File: src/rtl/randomized_lfsr_pool_pkg.sv
// ----------------------------------------------------------------------------
// randomized_lfsr_pool_pkg : shared RNG defaults and extractor state encoding
// Rev 1.0
// ----------------------------------------------------------------------------
`default_nettype none

package randomized_lfsr_pool_pkg;

  // Default WIDTH/INIT/FEEDBACK triples shared by the weak and pool generators
  localparam int          RNG8_WIDTH     = 8;
  localparam logic [7:0]  RNG8_INIT      = 8'hE1;
  localparam logic [7:0]  RNG8_FEEDBACK  = 8'hB8;

  localparam int          RNG16_WIDTH    = 16;
  localparam logic [15:0] RNG16_INIT     = 16'hACE1;
  localparam logic [15:0] RNG16_FEEDBACK = 16'hB400;

  localparam int          RNG32_WIDTH    = 32;
  localparam logic [31:0] RNG32_INIT     = 32'hACE1_2468;
  localparam logic [31:0] RNG32_FEEDBACK = 32'h8020_0003;

  typedef enum logic [0:0] {
    VN_EMPTY = 1'b0,
    VN_HAVE  = 1'b1
  } vn_state_e;

endpackage

`default_nettype wire

File: src/rtl/randomized_lfsr_pool_von_neumann_extractor.sv
// ----------------------------------------------------------------------------
// von_neumann_extractor : pairs raw samples, emits the first bit of each 01/10
// Rev 1.0
// ----------------------------------------------------------------------------
`default_nettype none

module von_neumann_extractor
  import randomized_lfsr_pool_pkg::*;
(
  input  logic clk,
  input  logic rst,
  input  logic in,
  output logic out,
  output logic out_valid
);

  vn_state_e state_q, state_d;
  logic      first_q, first_d;

  always_ff @(posedge clk) begin
    if (rst) begin
      state_q <= VN_EMPTY;
      first_q <= 1'b0;
    end else begin
      state_q <= state_d;
      first_q <= first_d;
    end
  end

  always_comb begin
    state_d   = state_q;
    first_d   = first_q;
    out       = first_q;
    out_valid = 1'b0;
    case (state_q)
      VN_EMPTY: begin
        first_d = in;
        state_d = VN_HAVE;
      end
      VN_HAVE: begin
        out_valid = (in != first_q);
        state_d   = VN_EMPTY;
      end
      default: state_d = VN_EMPTY;
    endcase
  end

endmodule

`default_nettype wire

File: src/rtl/randomized_lfsr_pool.sv
// ----------------------------------------------------------------------------
// randomized_lfsr_pool : entropy-fed LFSR word generator with health monitor
// Rev 1.0
// ----------------------------------------------------------------------------
`default_nettype none

module randomized_lfsr_pool
  import randomized_lfsr_pool_pkg::*;
#(
  parameter int               WIDTH        = RNG16_WIDTH,
  parameter logic [WIDTH-1:0] INIT_VALUE   = RNG16_INIT,
  parameter logic [WIDTH-1:0] FEEDBACK     = RNG16_FEEDBACK,
  parameter int               SOURCES      = 4,
  parameter int               DEBIAS       = 1,
  parameter int               MIX_ROUNDS   = 2,
  parameter int               REPEAT_LIMIT = 32
) (
  input  logic               clk,
  input  logic               rst,
  input  logic [SOURCES-1:0] entropy_in,
  output logic [WIDTH-1:0]   out,
  output logic               out_valid,
  input  logic               out_ready,
  output logic               metastable,
  output logic               health_fail
);

  localparam int FILL_MAX = WIDTH * MIX_ROUNDS;
  localparam int FILL_W   = $clog2(FILL_MAX + 1);
  localparam int RUN_W    = $clog2(REPEAT_LIMIT + 1);

  localparam logic [FILL_W-1:0] FILL_FULL = FILL_W'(FILL_MAX);
  localparam logic [FILL_W-1:0] FILL_ONE  = FILL_W'(1);
  localparam logic [RUN_W-1:0]  RUN_LIM   = RUN_W'(REPEAT_LIMIT);
  localparam logic [RUN_W-1:0]  RUN_ONE   = RUN_W'(1);

  logic [SOURCES-1:0] sync1_q, sync1_d, sync2_q, sync2_d;
  logic [1:0]         prime_q, prime_d;
  logic               prev_q, prev_d;
  logic [RUN_W-1:0]   run_q, run_d;
  logic               health_fail_q, health_fail_d;
  logic [WIDTH-1:0]   lfsr_q, lfsr_d, lfsr_next;
  logic [FILL_W-1:0]  fill_q, fill_d;
  logic [WIDTH-1:0]   out_q, out_d;
  logic               out_valid_q, out_valid_d;

  logic raw, raw_valid;
  logic bit_val, bit_valid;

  // prime_q marks when sync2 holds a real sample rather than its reset zero
  assign raw       = ^sync2_q;
  assign raw_valid = prime_q[1];

  generate
    if (DEBIAS != 0) begin : g_debias
      logic vn_rst;
      logic vn_bit;
      logic vn_valid;

      assign vn_rst = rst | ~raw_valid;

      von_neumann_extractor u_vn (
        .clk       (clk),
        .rst       (vn_rst),
        .in        (raw),
        .out       (vn_bit),
        .out_valid (vn_valid)
      );

      assign bit_val   = vn_bit;
      assign bit_valid = vn_valid;
    end else begin : g_raw
      assign bit_val   = raw;
      assign bit_valid = raw_valid;
    end
  endgenerate

  always_comb begin
    sync1_d = entropy_in;
    sync2_d = sync1_q;
    prime_d = {prime_q[0], 1'b1};

    prev_d        = prev_q;
    run_d         = run_q;
    health_fail_d = health_fail_q;
    if (raw_valid) begin
      prev_d = raw;
      if (raw != prev_q) begin
        run_d = RUN_ONE;
      end else if (run_q != RUN_LIM) begin
        run_d = run_q + RUN_ONE;
      end
      if (run_d == RUN_LIM) begin
        health_fail_d = 1'b1;
      end
    end

    lfsr_next = {lfsr_q[WIDTH-2:0], (^(lfsr_q & FEEDBACK)) ^ bit_val};
    lfsr_d    = lfsr_q;
    fill_d    = fill_q;
    if (bit_valid && !health_fail_q) begin
      lfsr_d = (lfsr_next == '0) ? INIT_VALUE : lfsr_next;
      if (fill_q != FILL_FULL) begin
        fill_d = fill_q + FILL_ONE;
      end
    end

    out_d       = out_q;
    out_valid_d = out_valid_q;
    if (out_valid_q && out_ready) begin
      out_valid_d = 1'b0;
    end
    // Load takes priority over the absorb count update on the same edge
    if (!out_valid_q && (fill_q == FILL_FULL) && !health_fail_q) begin
      out_d       = lfsr_q;
      out_valid_d = 1'b1;
      fill_d      = '0;
    end
    if (health_fail_d) begin
      out_valid_d = 1'b0;
    end
  end

  always_ff @(posedge clk) begin
    if (rst) begin
      sync1_q       <= '0;
      sync2_q       <= '0;
      prime_q       <= '0;
      prev_q        <= 1'b0;
      run_q         <= '0;
      health_fail_q <= 1'b0;
      lfsr_q        <= INIT_VALUE;
      fill_q        <= '0;
      out_q         <= '0;
      out_valid_q   <= 1'b0;
    end else begin
      sync1_q       <= sync1_d;
      sync2_q       <= sync2_d;
      prime_q       <= prime_d;
      prev_q        <= prev_d;
      run_q         <= run_d;
      health_fail_q <= health_fail_d;
      lfsr_q        <= lfsr_d;
      fill_q        <= fill_d;
      out_q         <= out_d;
      out_valid_q   <= out_valid_d;
    end
  end

  assign out         = out_q;
  assign out_valid   = out_valid_q;
  assign metastable  = raw;
  assign health_fail = health_fail_q;

endmodule

`default_nettype wire

File: config.mk
export PLATFORM = asap7
export DESIGN_NAME = randomized_lfsr_pool
export DESIGN_NICKNAME = d
export VERILOG_FILES = /design/src/rtl/randomized_lfsr_pool_pkg.sv /design/src/rtl/randomized_lfsr_pool_von_neumann_extractor.sv /design/src/rtl/randomized_lfsr_pool.sv
export SDC_FILE = /design/constraint.sdc
export NUM_CORES = 1
export LEC_CHECK = 0
export ABC_AREA = 1
export CORE_MARGIN = 0.5
export CORE_UTILIZATION = 40
export CORNER = TC
export DETAILED_ROUTE_END_ITERATION = 7
export DONT_BUFFER_PORTS = 1
export PLACE_DENSITY_LB_ADDON = 0.12
export SYNTH_ARGS = -nofsm -noshare
export SYNTH_HDL_FRONTEND = slang
export SYNTH_SLANG_ARGS = --single-unit
File: constraint.sdc
# times in ps, capacitances in fF
create_clock -name clk -period 270 [get_ports clk]
set_clock_uncertainty 5 [all_clocks]
set_input_delay 54 -clock clk [delete_from_list [all_inputs] [get_ports clk]]
set_output_delay 54 -clock clk [all_outputs]
set_load 5 [all_outputs]
Yosys cells after proc, flatten, opt, wreduce, memory -nomap -nowiden
Index checks and enable logic that the tools add are counted.

Bitwise operators: 4. Multipliers: 0. $lt $le $gt $ge: 0. Add/subtract/negate cells: 2. Shift-type cells: 0. Equality and inequality tests: 6. Mux-type cells: 11. Reductions and logical operators: 13. Divide/modulo/power cells: 0.

Operators by type and width (number): 6-bit 2-to-1 mux (3); 16-bit logical NOT (1); 16-bit 2-to-1 mux (1); 16-bit XOR reduction (1); 6-bit by 1-bit adder with 6-bit output (second input constant) (2); 6-bit equality test (second input constant) (2); 6-bit != test (second input constant) (2); 1-bit 2-to-1 mux (6); 1-bit logical AND (4); 2-bit OR reduction (2); 4-bit XOR reduction (1); 1-bit logical NOT (2); 1-bit != test (2); 1-bit inverter (2); 1-bit one-hot mux with 2 select lines (1); 2-bit AND reduction (1); 2-bit nonzero test (1); 1-bit OR (1); 1-bit XOR (1).

Bits in writable memories: 0. Logic and storage cells: 49. ROM bits: 0. Output and inout port bits: 19. Memories: 0. Input bits: 7. Latch bits: 0. Register bits: 59.

Longest topological paths before layout
Gate-level depths: netlist of run 1.

Depth after elaboration: 8. Depth in mapped cells: 8. Mapped depth without buffers: 8.

Hierarchy
A second synthesis of run 1 with hierarchy kept.

Cells, all modules: 312. Area total of the unflattened synthesis: 41.130 µm².

By module, submodules not included: randomized_lfsr_pool (times used 1, cells each 300, seq. area each 16.621 µm², area an instance 39.512 µm²); von_neumann_extractor (times used 1, cells each 12, seq. area each 0.583 µm², area an instance 1.618 µm²).

Worst setup path after synthesis of run 1
No wires, ideal clock.

Path kind: register to register. From: register sync2_q[3]. To: register lfsr_q[11]. Buffers on the path: 1. Setup slack: -31.6 ps. Arrival: 276.0 ps. Setup time: 20.6 ps. Stages on the path, launching flop included: 9. Path through: DFFHQNx1 -> XOR2x2 -> XOR2x2 -> XOR2x1 -> NOR2x2 -> INVx4 -> BUFx6f -> NAND2x2 -> NAND3x2.

Word-level cells in the longest chain between the ends: 4.

Ends and longest elaborated chain: start, declared (RTL line randomized_lfsr_pool.sv:37) `logic [SOURCES-1:0] sync1_q, sync1_d, sync2_q, sync2_d;`; start signal, assigned (RTL line randomized_lfsr_pool.sv:138) `sync2_q <= sync2_d;`; 4-bit XOR reduction (RTL line randomized_lfsr_pool.sv:51) `assign raw = ^sync2_q;`; named net metastable (RTL line randomized_lfsr_pool.sv:24) `output logic metastable,`; 1-bit != test (RTL line randomized_lfsr_pool_von_neumann_extractor.sv:41) `out_valid = (in != first_q);`; 1-bit 2-to-1 mux (RTL line randomized_lfsr_pool_von_neumann_extractor.sv:35) `case (state_q)`; 1-bit logical AND (RTL line randomized_lfsr_pool.sv:101) `if (bit_valid && !health_fail_q) begin`; end signal, assigned (RTL line randomized_lfsr_pool.sv:143) `lfsr_q <= lfsr_d;`; end, declared (RTL line randomized_lfsr_pool.sv:42) `logic [WIDTH-1:0] lfsr_q, lfsr_d, lfsr_next;`.

The timed path passes the listed nets, and every way through them passes these cells. A chain may end at the register's enable or synchronous reset.

Worst setup path in the final report of run 1
From: register sync2_q[0]. To: output metastable.

Word-level cells in the longest chain between the ends: 1.

Ends and longest elaborated chain (RTL line): 4-bit XOR reduction (randomized_lfsr_pool.sv:51); end, declared (randomized_lfsr_pool.sv:24).

Every way passes these cells.

==> results of run 1 <==
sequential cells by signal, summed over array words and instances (netlist names), 2 cells and up:
signal	flops
sync2_q	4
sync1_q	4
fill_q	6
lfsr_q	16
out	16
prime_q	2
run_q	6
synth_stat cells (all sizes together):
cell type / instances
AND2: 7
AND3: 2
AND4: 4
AO21: 13
AO32: 3
AOI21: 37
BUF: 13
DFFHQN: 59
INV: 52
NAND2: 24
NAND3: 15
NOR2: 21
NOR3: 1
OA21: 23
OA211: 1
OAI21: 10
OAI22: 1
OR2: 1
OR4: 2
XNOR2: 2
XOR2: 16
metrics by stage:
step	util [%]	setup slack, ps	std cells
2_1_floorplan	-	-26.6	307
3_3_place_gp	44.8	-2.19	395
3_5_place_dp	44.8	-5.87	395
4_1_cts	48.1	-27.9	423
5_1_grt	49.6	-35.2	433
6_report	49.6	-23.0	433
layer usage:
metal  global-route usage, %  share of wire [%]
M7                         0                  0
M6                         0                  0
M5                      1.95                1.9
M4                      3.77                6.4
M3                      12.0                 45
M2                      17.2                 47
power by group:
group | switching, uW | internal [uW]
combinational | 38.0 | 36.1
sequential | 5.88 | 265
clock | 90.6 | 92.9
kinds of logic after synthesis:
family	count (synthesis)	share of synthesized area [%]
AOI/OAI and AO/OA	88	23.0
xor gates and xnor gates	18	6.97
buffers and inverters	65	8.44
DFF	59	41.3
and+or+nand+nor	77	20.2
area by class of cell:
class,count,area share [%]
clock buffer,14,2.98
inverter,52,4.75
multi-input combinational,183,42.7
sequential,59,34.2
tap,74,4.29
timing repair buffer,50,11.0
timing repair inverter,1,0.174
timing repair:
item	4_1_cts	5_1_grt
cloned	3	3
pin swaps	6	15
gates resized for setup	13	14
setup endpoints to repair	19	43
setup buffers	6	4
hold buffers	5	4
endpoints found under the hold margin	36	4
critical path, stage by stage (launching register included):
cell and delay, ps:
DFFHQNx1 60, XOR2x2 41, XOR2x2 32, BUFx6f 20
BUFx12f 18
how the worst max path moves through the flow:
stage / start / to / slack [ps]
floorplan: sync2_q[0] / lfsr_q[13] / -27
global placement: sync2_q[1] / lfsr_q[14] / -2
detailed placement: sync2_q[3] / lfsr_q[4] / -6
CTS: sync2_q[1] / metastable / -28
global route: sync2_q[1] / metastable / -35
finish: sync2_q[0] / metastable / -23
cell usage in the layout (no fill, tap or decap), drive strengths merged:
master	synthesis	layout
NAND3	15	15
OAI21	10	10
NAND2	24	24
AO21	13	13
OA211	1	1
AOI21	37	37
NOR2	21	21
BUF	13	64
OR2	1	1
AND3	2	2
OAI22	1	1
AND2	7	7
DFFHQN	59	59
OR4	2	2
XNOR2	2	2
AO32	3	3
NOR3	1	1
OA21	23	23
XOR2	16	16
INV	52	53
AND4	4	4
==> run_results.csv, run 1 <==
group,metric,value,unit
power_and_ir_drop,ir_worst_vdd,3.57,mV
synthesis,synthCells,307,
clocking,insertion_delay,62,ps
power_and_ir_drop,powerDensity,10500,nW/um^2
clocking,htreeDepth,3,
clocking,clockBufferDepth,2,
floorplan,ioPinCount,26,
routing,first_pass_iters,2,
clocking,cts_tree,"built",
synthesis,synth_seq_cells,59,
clocking,cts_made_buffers,9,
sta,period_needed,293,ps
clocking,cts.sinks,59,
sta,grt_setup_unrepaired,"yes",
sta,worst_pin_slew,179,ps
final_layout,multi_input_area,21.5,sq um
floorplan,die_y,11.2,microns
grt,grt_overflow,0,
outcome,violations,"setup timing",
synthesis,synth.avg_cell_area,0.136,sq um
final_layout,fill_cells,531,
placement,hpwl,443,microns
synthesis,yosys.area.top_type,"DFFHQNx1",
synthesis,ys_seq_area_share,41.3,%
worst_setup_path,crit_type,"flip-flop to primary output",
worst_setup_path,critPathCaptureType,"primary output",
routing,wl_m4,44,microns
floorplan,die_w,11.2,microns
routing,dr_wl_m3,309,microns
worst_setup_path,crit_required,211,ps
routing,wl_per_cell,1.59,microns
sta,maxSlewHeadroom,43.9,%
routing,finalWirelength,689,microns
routing,wl_m2,321,microns
synthesis,yosysWarningCount,1,
worst_setup_path,cp_data_arrival_time,234,ps
worst_hold_path,hold_start,"rst",
worst_setup_path,r2r_start,"sync2_q[1]",
grt,grt_pass1_wl,1100,microns
grt,grt_pass1_vias,2391,
placement,placed_cell_area,45.4,sq um
worst_hold_path,min_to,"prime_q[0]",
outcome,outcome,"finished, violations left",
synthesis,synth_cell_types,28,
floorplan,rows,37,
sta,whs,5.48,ps
worst_setup_path,startpoint_type,"flip-flop",
sta,finalSetupTns,-200,ps
worst_setup_path,rr_worst_depth,8,
final_layout,areaGrowthSynthToFinish,20.9,%
grt,grt_max_degree,33,
final_layout,final-seq-area,17.2,sq um
sta,drv_slew,0,
floorplan,start_util,41.0,%
routing,drcViolationCount,0,
synthesis,synth_fp_nets,314,
routing,avgViaCountPerCell,5.86,
sta,setup_slack,-23.0,ps
sta,max_freq,3410,MHz
final_layout,diodes,0,
worst_setup_path,worstPathMaxFanout,3,
clocking,clk_pin_slew,31,ps
flow_run,drv_cap,0,
floorplan,die-area,125,sq um
sta,report.final.hold_viol_count,0,
worst_hold_path,hold-path-cell-count,1,
final_layout,finalInstanceArea,50.3,sq um
synthesis,synth.area.top_cells,"DFFHQNx1 (41%), AOI21x1 (10%), XOR2x2 (5.8%), OA21x2 (5.6%), INVx1 (5.4%)",
clocking,cts_root_buf,"BUFx2",
worst_setup_path,reg2reg_to,"lfsr_q[1]",
worst_hold_path,hold_class,"input pin to flip-flop",
placement,port-buffer-count,0,
final_layout,drive_gt1_share,35.9,%
worst_setup_path,r2r_setup_slack,-13,ps
final_layout,fin_nets,363,
placement,place_congestion,0.491,
synthesis,yosysTopAreaCellShare,41.3,%
power_and_ir_drop,leakagePower,0.0502,uW
power_and_ir_drop,total_power,528,uW
synthesis,netlist_area,41.6,sq um
routing,dr.first_iter.drc_count,44,
sta,setup_viol,24,
routing,ant_nets,0,
floorplan,core_area,101,sq um
routing,vias,2537,
grt,grt_usage,7.07,%
sta,period_share,109,%
Power figures use the tool's default switching activity.
==> run 2, diff against run 1 <==
ABC_AREA = default   (was 1)
CAP_MARGIN = 30   (was default)
==> run_results.csv, run 2 <==
group,metric,value,unit
grt,grt_pass1_vias,2323,
clocking,cts_tree,"built",
clocking,cts.sinks,59,
worst_hold_path,hold_start,"out_ready",
worst_setup_path,worstPathMaxFanout,21,
flow_run,drv_cap,0,
clocking,cts_made_buffers,9,
synthesis,yosysTopAreaCellShare,44.2,%
clocking,insertion_delay,62,ps
clocking,htreeDepth,3,
floorplan,die_w,10.9,microns
grt,grt_overflow,0,
sta,setup_slack,-4.56,ps
synthesis,synth_fp_nets,290,
routing,drcViolationCount,0,
power_and_ir_drop,leakagePower,0.0423,uW
placement,place_congestion,0.515,
synthesis,synth.avg_cell_area,0.138,sq um
worst_setup_path,cp_data_arrival_time,327,ps
worst_setup_path,crit_type,"flip-flop to flip-flop",
synthesis,netlist_area,39.0,sq um
clocking,clockBufferDepth,2,
final_layout,areaGrowthSynthToFinish,14.9,%
final_layout,fill_cells,503,
synthesis,ys_async_sr_fraction,0,%
worst_setup_path,reg2reg_to,"lfsr_q[9]",
floorplan,rows,36,
synthesis,synth.area.top_cells,"DFFHQNx1 (44%), OA211x2 (7.8%), NAND2x1 (5.6%), INVx1 (4.0%), XNOR2x2 (3.7%)",
synthesis,synth_cell_types,31,
sta,maxSlewHeadroom,65.3,%
final_layout,final_cell_mix,"DFFHQNx1 (59), INVx1 (36), OA211x2 (26)",
final_layout,multi_input_area,19.0,sq um
grt,grt_pass1_wl,1100,microns
sta,max_freq,3640,MHz
power_and_ir_drop,powerDensity,11600,nW/um^2
worst_setup_path,r2r_start,"sync2_q[0]",
sta,finalSetupTns,-17.8,ps
final_layout,diodes,0,
floorplan,die_y,10.9,microns
outcome,violations,"setup timing",
synthesis,ys_seq_area_share,44.2,%
routing,vias,2452,
power_and_ir_drop,ir_worst_vdd,3.39,mV
worst_hold_path,hold_class,"input pin to flip-flop",
final_layout,final_common_cell,"DFFHQNx1",
sta,period_needed,275,ps
synthesis,yosys.area.top_type,"DFFHQNx1",
routing,first_pass_iters,3,
sta,period_share,102,%
sta,setup_viol,9,
synthesis,synth_flop_cell,"DFFHQNx1",
sta,grt_setup_unrepaired,"yes",
routing,ant_nets,0,
placement,port-buffer-count,0,
worst_setup_path,startpoint_type,"flip-flop",
synthesis,synth_most_common_cell,"DFFHQNx1",
final_layout,final-seq-area,17.2,sq um
grt,grt_max_degree,30,
grt,grt_usage,7.35,%
routing,dr.first_iter.drc_count,97,
outcome,outcome,"finished, violations left",
worst_hold_path,hold-path-cell-count,3,
sta,report.final.hold_viol_count,0,
routing,finalWirelength,673,microns
placement,hpwl,445,microns
routing,wl_per_cell,1.73,microns
synthesis,synthCells,283,
final_layout,drive_gt1_share,39.6,%
synthesis,synth_seq_cells,59,
clocking,cts_root_buf,"BUFx2",
worst_hold_path,min_to,"out_valid",
synthesis,yosysWarningCount,1,
routing,avgViaCountPerCell,6.29,
worst_setup_path,rr_worst_depth,5,
worst_setup_path,r2r_setup_slack,-5,ps
clocking,clk_pin_slew,30,ps
final_layout,fin_nets,320,
worst_setup_path,startpoint,"sync2_q[0]",
power_and_ir_drop,total_power,519,uW
sta,drv_slew,0,
floorplan,die-area,118,sq um
floorplan,core_area,95.5,sq um
worst_setup_path,crit_required,323,ps
floorplan,start_util,40.8,%
floorplan,ioPinCount,26,
synthesis,synth_common_cells,"DFFHQNx1 (59), INVx1 (36), OA211x2 (26), NAND2x1 (25)",
worst_setup_path,critPathCaptureType,"flip-flop",
sta,worst_pin_slew,111,ps
run 2: logic make-up (layout without fill, tap and decap cells):
logic type | after synthesis | count (layout) | share of synthesized area [%]
XOR/XNOR | 12 | 12 | 5.01
AO/OA/AOI/OAI | 59 | 59 | 19.6
buffers and inverters | 53 | 87 | 7.45
flip-flops | 59 | 59 | 44.2
AND/OR/NAND/NOR | 100 | 101 | 23.8
run 2: power breakdown:
group          total, uW  internal (uW)  leakage (uW)  switching, uW
Sequential           267            263        0.0130           3.98
Clock                196           99.5       0.00203           96.6
Combinational       55.3           24.8        0.0273           30.5
Total                519            388        0.0423            131
run 2: cell type report:
| class | instances | area share [%] |
|---|---|---|
| Tap cell | 72 | 4.69 |
| Sequential cell | 59 | 38.4 |
| Clock inverter | 2 | 0.326 |
| Clock buffer | 14 | 3.49 |
| Inverter | 36 | 3.52 |
| Multi-Input combinational cell | 172 | 42.5 |
| Timing Repair Buffer | 35 | 7.01 |
run 2: worst max-delay path by stage:
stage,to,slack (ps)
2_1_floorplan,lfsr_q[0],0.1
3_3_place_gp,fill_q[0],0.5
6_report,lfsr_q[9],-5
3_5_place_dp,fill_q[0],-3
4_1_cts,metastable,-8
5_1_grt,metastable,-15
run 2: what timing repair did:
| action | in CTS | in global routing |
|---|---|---|
| setup buffers | 1 | 0 |
| pin swaps | 4 | 11 |
| setup endpoints to repair | 8 | 24 |
| hold buffers | 11 | 0 |
| hold endpoints to repair | 26 | 0 |
| gates resized for setup | 3 | 0 |
| cloned | 1 | 0 |
run 2: stage by stage:
stage	worst slack, ps	cell area [sq um]	cells	utilization, %	hold slack [ps]
CTS	-7.87	44.7	390	46.8	6.74
detailed placement	-2.70	41.9	361	43.9	43.7
finish	-4.56	44.7	390	46.8	9.79
global placement	0.503	41.9	361	43.9	43.4
global route	-15.2	44.7	390	46.8	2.87
floorplan	0.136	39.0	283	-	43.9
run 2: routing by layer:
metal | wire, microns | vias up | share of wire, % | global-route usage [%]
M1 | - | 1024 | - | -
M2 | 292 | 1324 | 43 | 16.8
M3 | 321 | 76 | 48 | 13.7
M4 | 36 | 28 | 5.3 | 2.55
M5 | 22 | 0 | 3.3 | 3.02
M6 | 0 | 0 | 0 | 0
M7 | 0 | - | 0 | 0
run 2: worst max-delay path: stages (launching register included):
cell	delay (ps)
DFFHQNx1	60
XNOR2x1	26
XNOR2x2	44
XOR2x2	55
OR3x1	40
OA211x2	35
==> run 3, diff against run 2 <==
CORE_UTILIZATION = 35   (was 40)
==> run_results.csv, run 3 (synthesis gave the netlist of run 2 again) <==
group,metric,value,unit
flow_run,drv_cap,0,
floorplan,die_y,11.6,microns
routing,dr_wl_m3,318,microns
grt,grt_pass1_wl,1130,microns
sta,drv_slew,0,
placement,place_congestion,0.504,
sta,period_needed,276,ps
final_layout,drive_gt1_share,39.6,%
clocking,cts_root_buf,"BUFx2",
power_and_ir_drop,power.internal,396,uW
routing,wl_m4,44,microns
power_and_ir_drop,clkPwrFrac,38.6,%
worst_setup_path,worstPathMaxFanout,4,
clocking,cts_setup_buffers,0,
worst_setup_path,slowest_stage,"DFFHQNx1",
clocking,clk_pin_slew,33,ps
clocking,cts.sinks,59,
worst_setup_path,crit_type,"flip-flop to primary output",
sta,worst_pin_slew,110,ps
outcome,outcome,"finished, violations left",
power_and_ir_drop,leakagePower,0.0425,uW
sta,setup_slack,-5.86,ps
routing,finalWirelength,709,microns
final_layout,final_cell_mix,"DFFHQNx1 (59), INVx1 (36), OA211x2 (26)",
power_and_ir_drop,switchingPower,135,uW
grt,grt_overflow,0,
grt,grt_max_degree,29,
floorplan,rows,38,
sta,report.final.hold_viol_count,0,
routing,dr.first_iter.drc_count,50,
routing,first_pass_iters,4,
sta,setup_viol,2,
power_and_ir_drop,total_power,531,uW
clocking,cts_tree,"built",
grt,grt_pass1_vias,2330,
worst_hold_path,hold_class,"input pin to flip-flop",
routing,vias,2529,
floorplan,start_util,36.2,%
sta,max_freq,3630,MHz
worst_setup_path,critPathCaptureType,"primary output",
placement,port-buffer-count,0,
floorplan,die-area,133,sq um
routing,wl_per_cell,1.80,microns
placement,hpwl,466,microns
clocking,cts_made_buffers,9,
power_and_ir_drop,power.share.sequential,50.3,%
clocking,insertion_delay,64,ps
power_and_ir_drop,ir_worst_vdd,3.35,mV
routing,wl_m2,318,microns
sta,period_share,102,%
floorplan,core_area,107,sq um
routing,ant_nets,0,
worst_setup_path,slowest_delay,61,ps
floorplan,die_w,11.6,microns
power_and_ir_drop,sw_frac_of_total,25.5,%
final_layout,areaGrowthSynthToFinish,15.5,%
grt,grt_usage,6.81,%
clocking,htreeDepth,3,
sta,whs,9.05,ps
final_layout,final_common_cell,"DFFHQNx1",
routing,avgViaCountPerCell,6.42,
sta,maxSlewHeadroom,65.7,%
clocking,clockBufferDepth,2,
final_layout,diodes,0,
floorplan,ioPinCount,26,
power_and_ir_drop,p_comb_share,11.1,%
worst_setup_path,path_cells,"XNOR2x1 > XNOR2x2 > BUFx6f",
outcome,violations,"setup timing",
power_and_ir_drop,powerDensity,11800,nW/um^2
routing,drcViolationCount,0,
worst_setup_path,startpoint_type,"flip-flop",
final_layout,fin_nets,320,
worst_setup_path,crit_required,211,ps
worst_setup_path,cp_data_arrival_time,217,ps
sta,grt_setup_unrepaired,"yes",
-- run 3: changes by cell type in the layout (fill, tap and decap cells not counted) --
cell	previous run	this run
AND2x6	1	0
BUFx10	1	2
BUFx2	20	21
BUFx3	21	19
BUFx4f	4	2
BUFx6f	2	5
-- run 3: worst paths after layout --
kind,from,to,slack [ps],depth (start not counted)
min reg2reg,prime_q[0],prime_q[1],41,1
max reg2reg,sync2_q[2],health_fail,-2,6
min,out_ready,out_valid,9,3
max,sync2_q[3],metastable,-6,3
-- run 3: power groups by stage --
stage / logic, uW / clock network, uW / registers [uW]
detailed placement: 52.7 / 0 / 279
global placement: 52.8 / 0 / 279
CTS: 57.7 / 208 / 267
floorplan: 43.2 / 0 / 279
global route: 62.3 / 217 / 267
finish: 59.2 / 205 / 267
-- run 3: critical path: cells and delay by family, from the launching register on --
family	cells	cell delay [ps]
xor+xnor	2	69
flops	1	61
buf+inv	1	24
-- run 3: layout make-up --
cell class / instances / area, sq um
fillers: 534 / 62.5
multi-input cells: 171 / 18.9
flip-flops and latches: 59 / 17.2
repair buffers: 36 / 3.40
well taps: 76 / 2.22
clock buffers: 14 / 1.60
inverters: 36 / 1.57
clock inverters: 2 / 0.146
-- run 3: per-layer routing --
layer  vias up  part of all wire (%)  global-route usage (%)
M5           0                   3.8                    2.92
M4          33                   6.2                    2.05
M6           0                     0                       0
M2        1363                    45                    16.7
M7           -                     0                       0
M3         109                    45                    12.0
M1        1024                     -                       -
-- run 3: repair_timing --
item / CTS / global route
resized for setup: 0 / 1
cloned: 0 / 1
hold buffers: 11 / 0
setup endpoints to repair: 1 / 8
pin swaps: 1 / 4
hold endpoints to repair: 25 / 0
-- run 3: metrics by stage --
stage          setup TNS, ps  instances  util, %  worst slack, ps  cell area (sq um)
6_report               -7.78        394     41.9            -5.86               45.0
5_1_grt                -38.5        394     41.9            -17.8               45.0
3_3_place_gp               0        366     39.4             5.79               42.4
2_1_floorplan              0        283        -            0.136               39.0
3_5_place_dp               0        366     39.4             3.87               42.4
4_1_cts                -10.7        393     41.8            -9.01               44.9
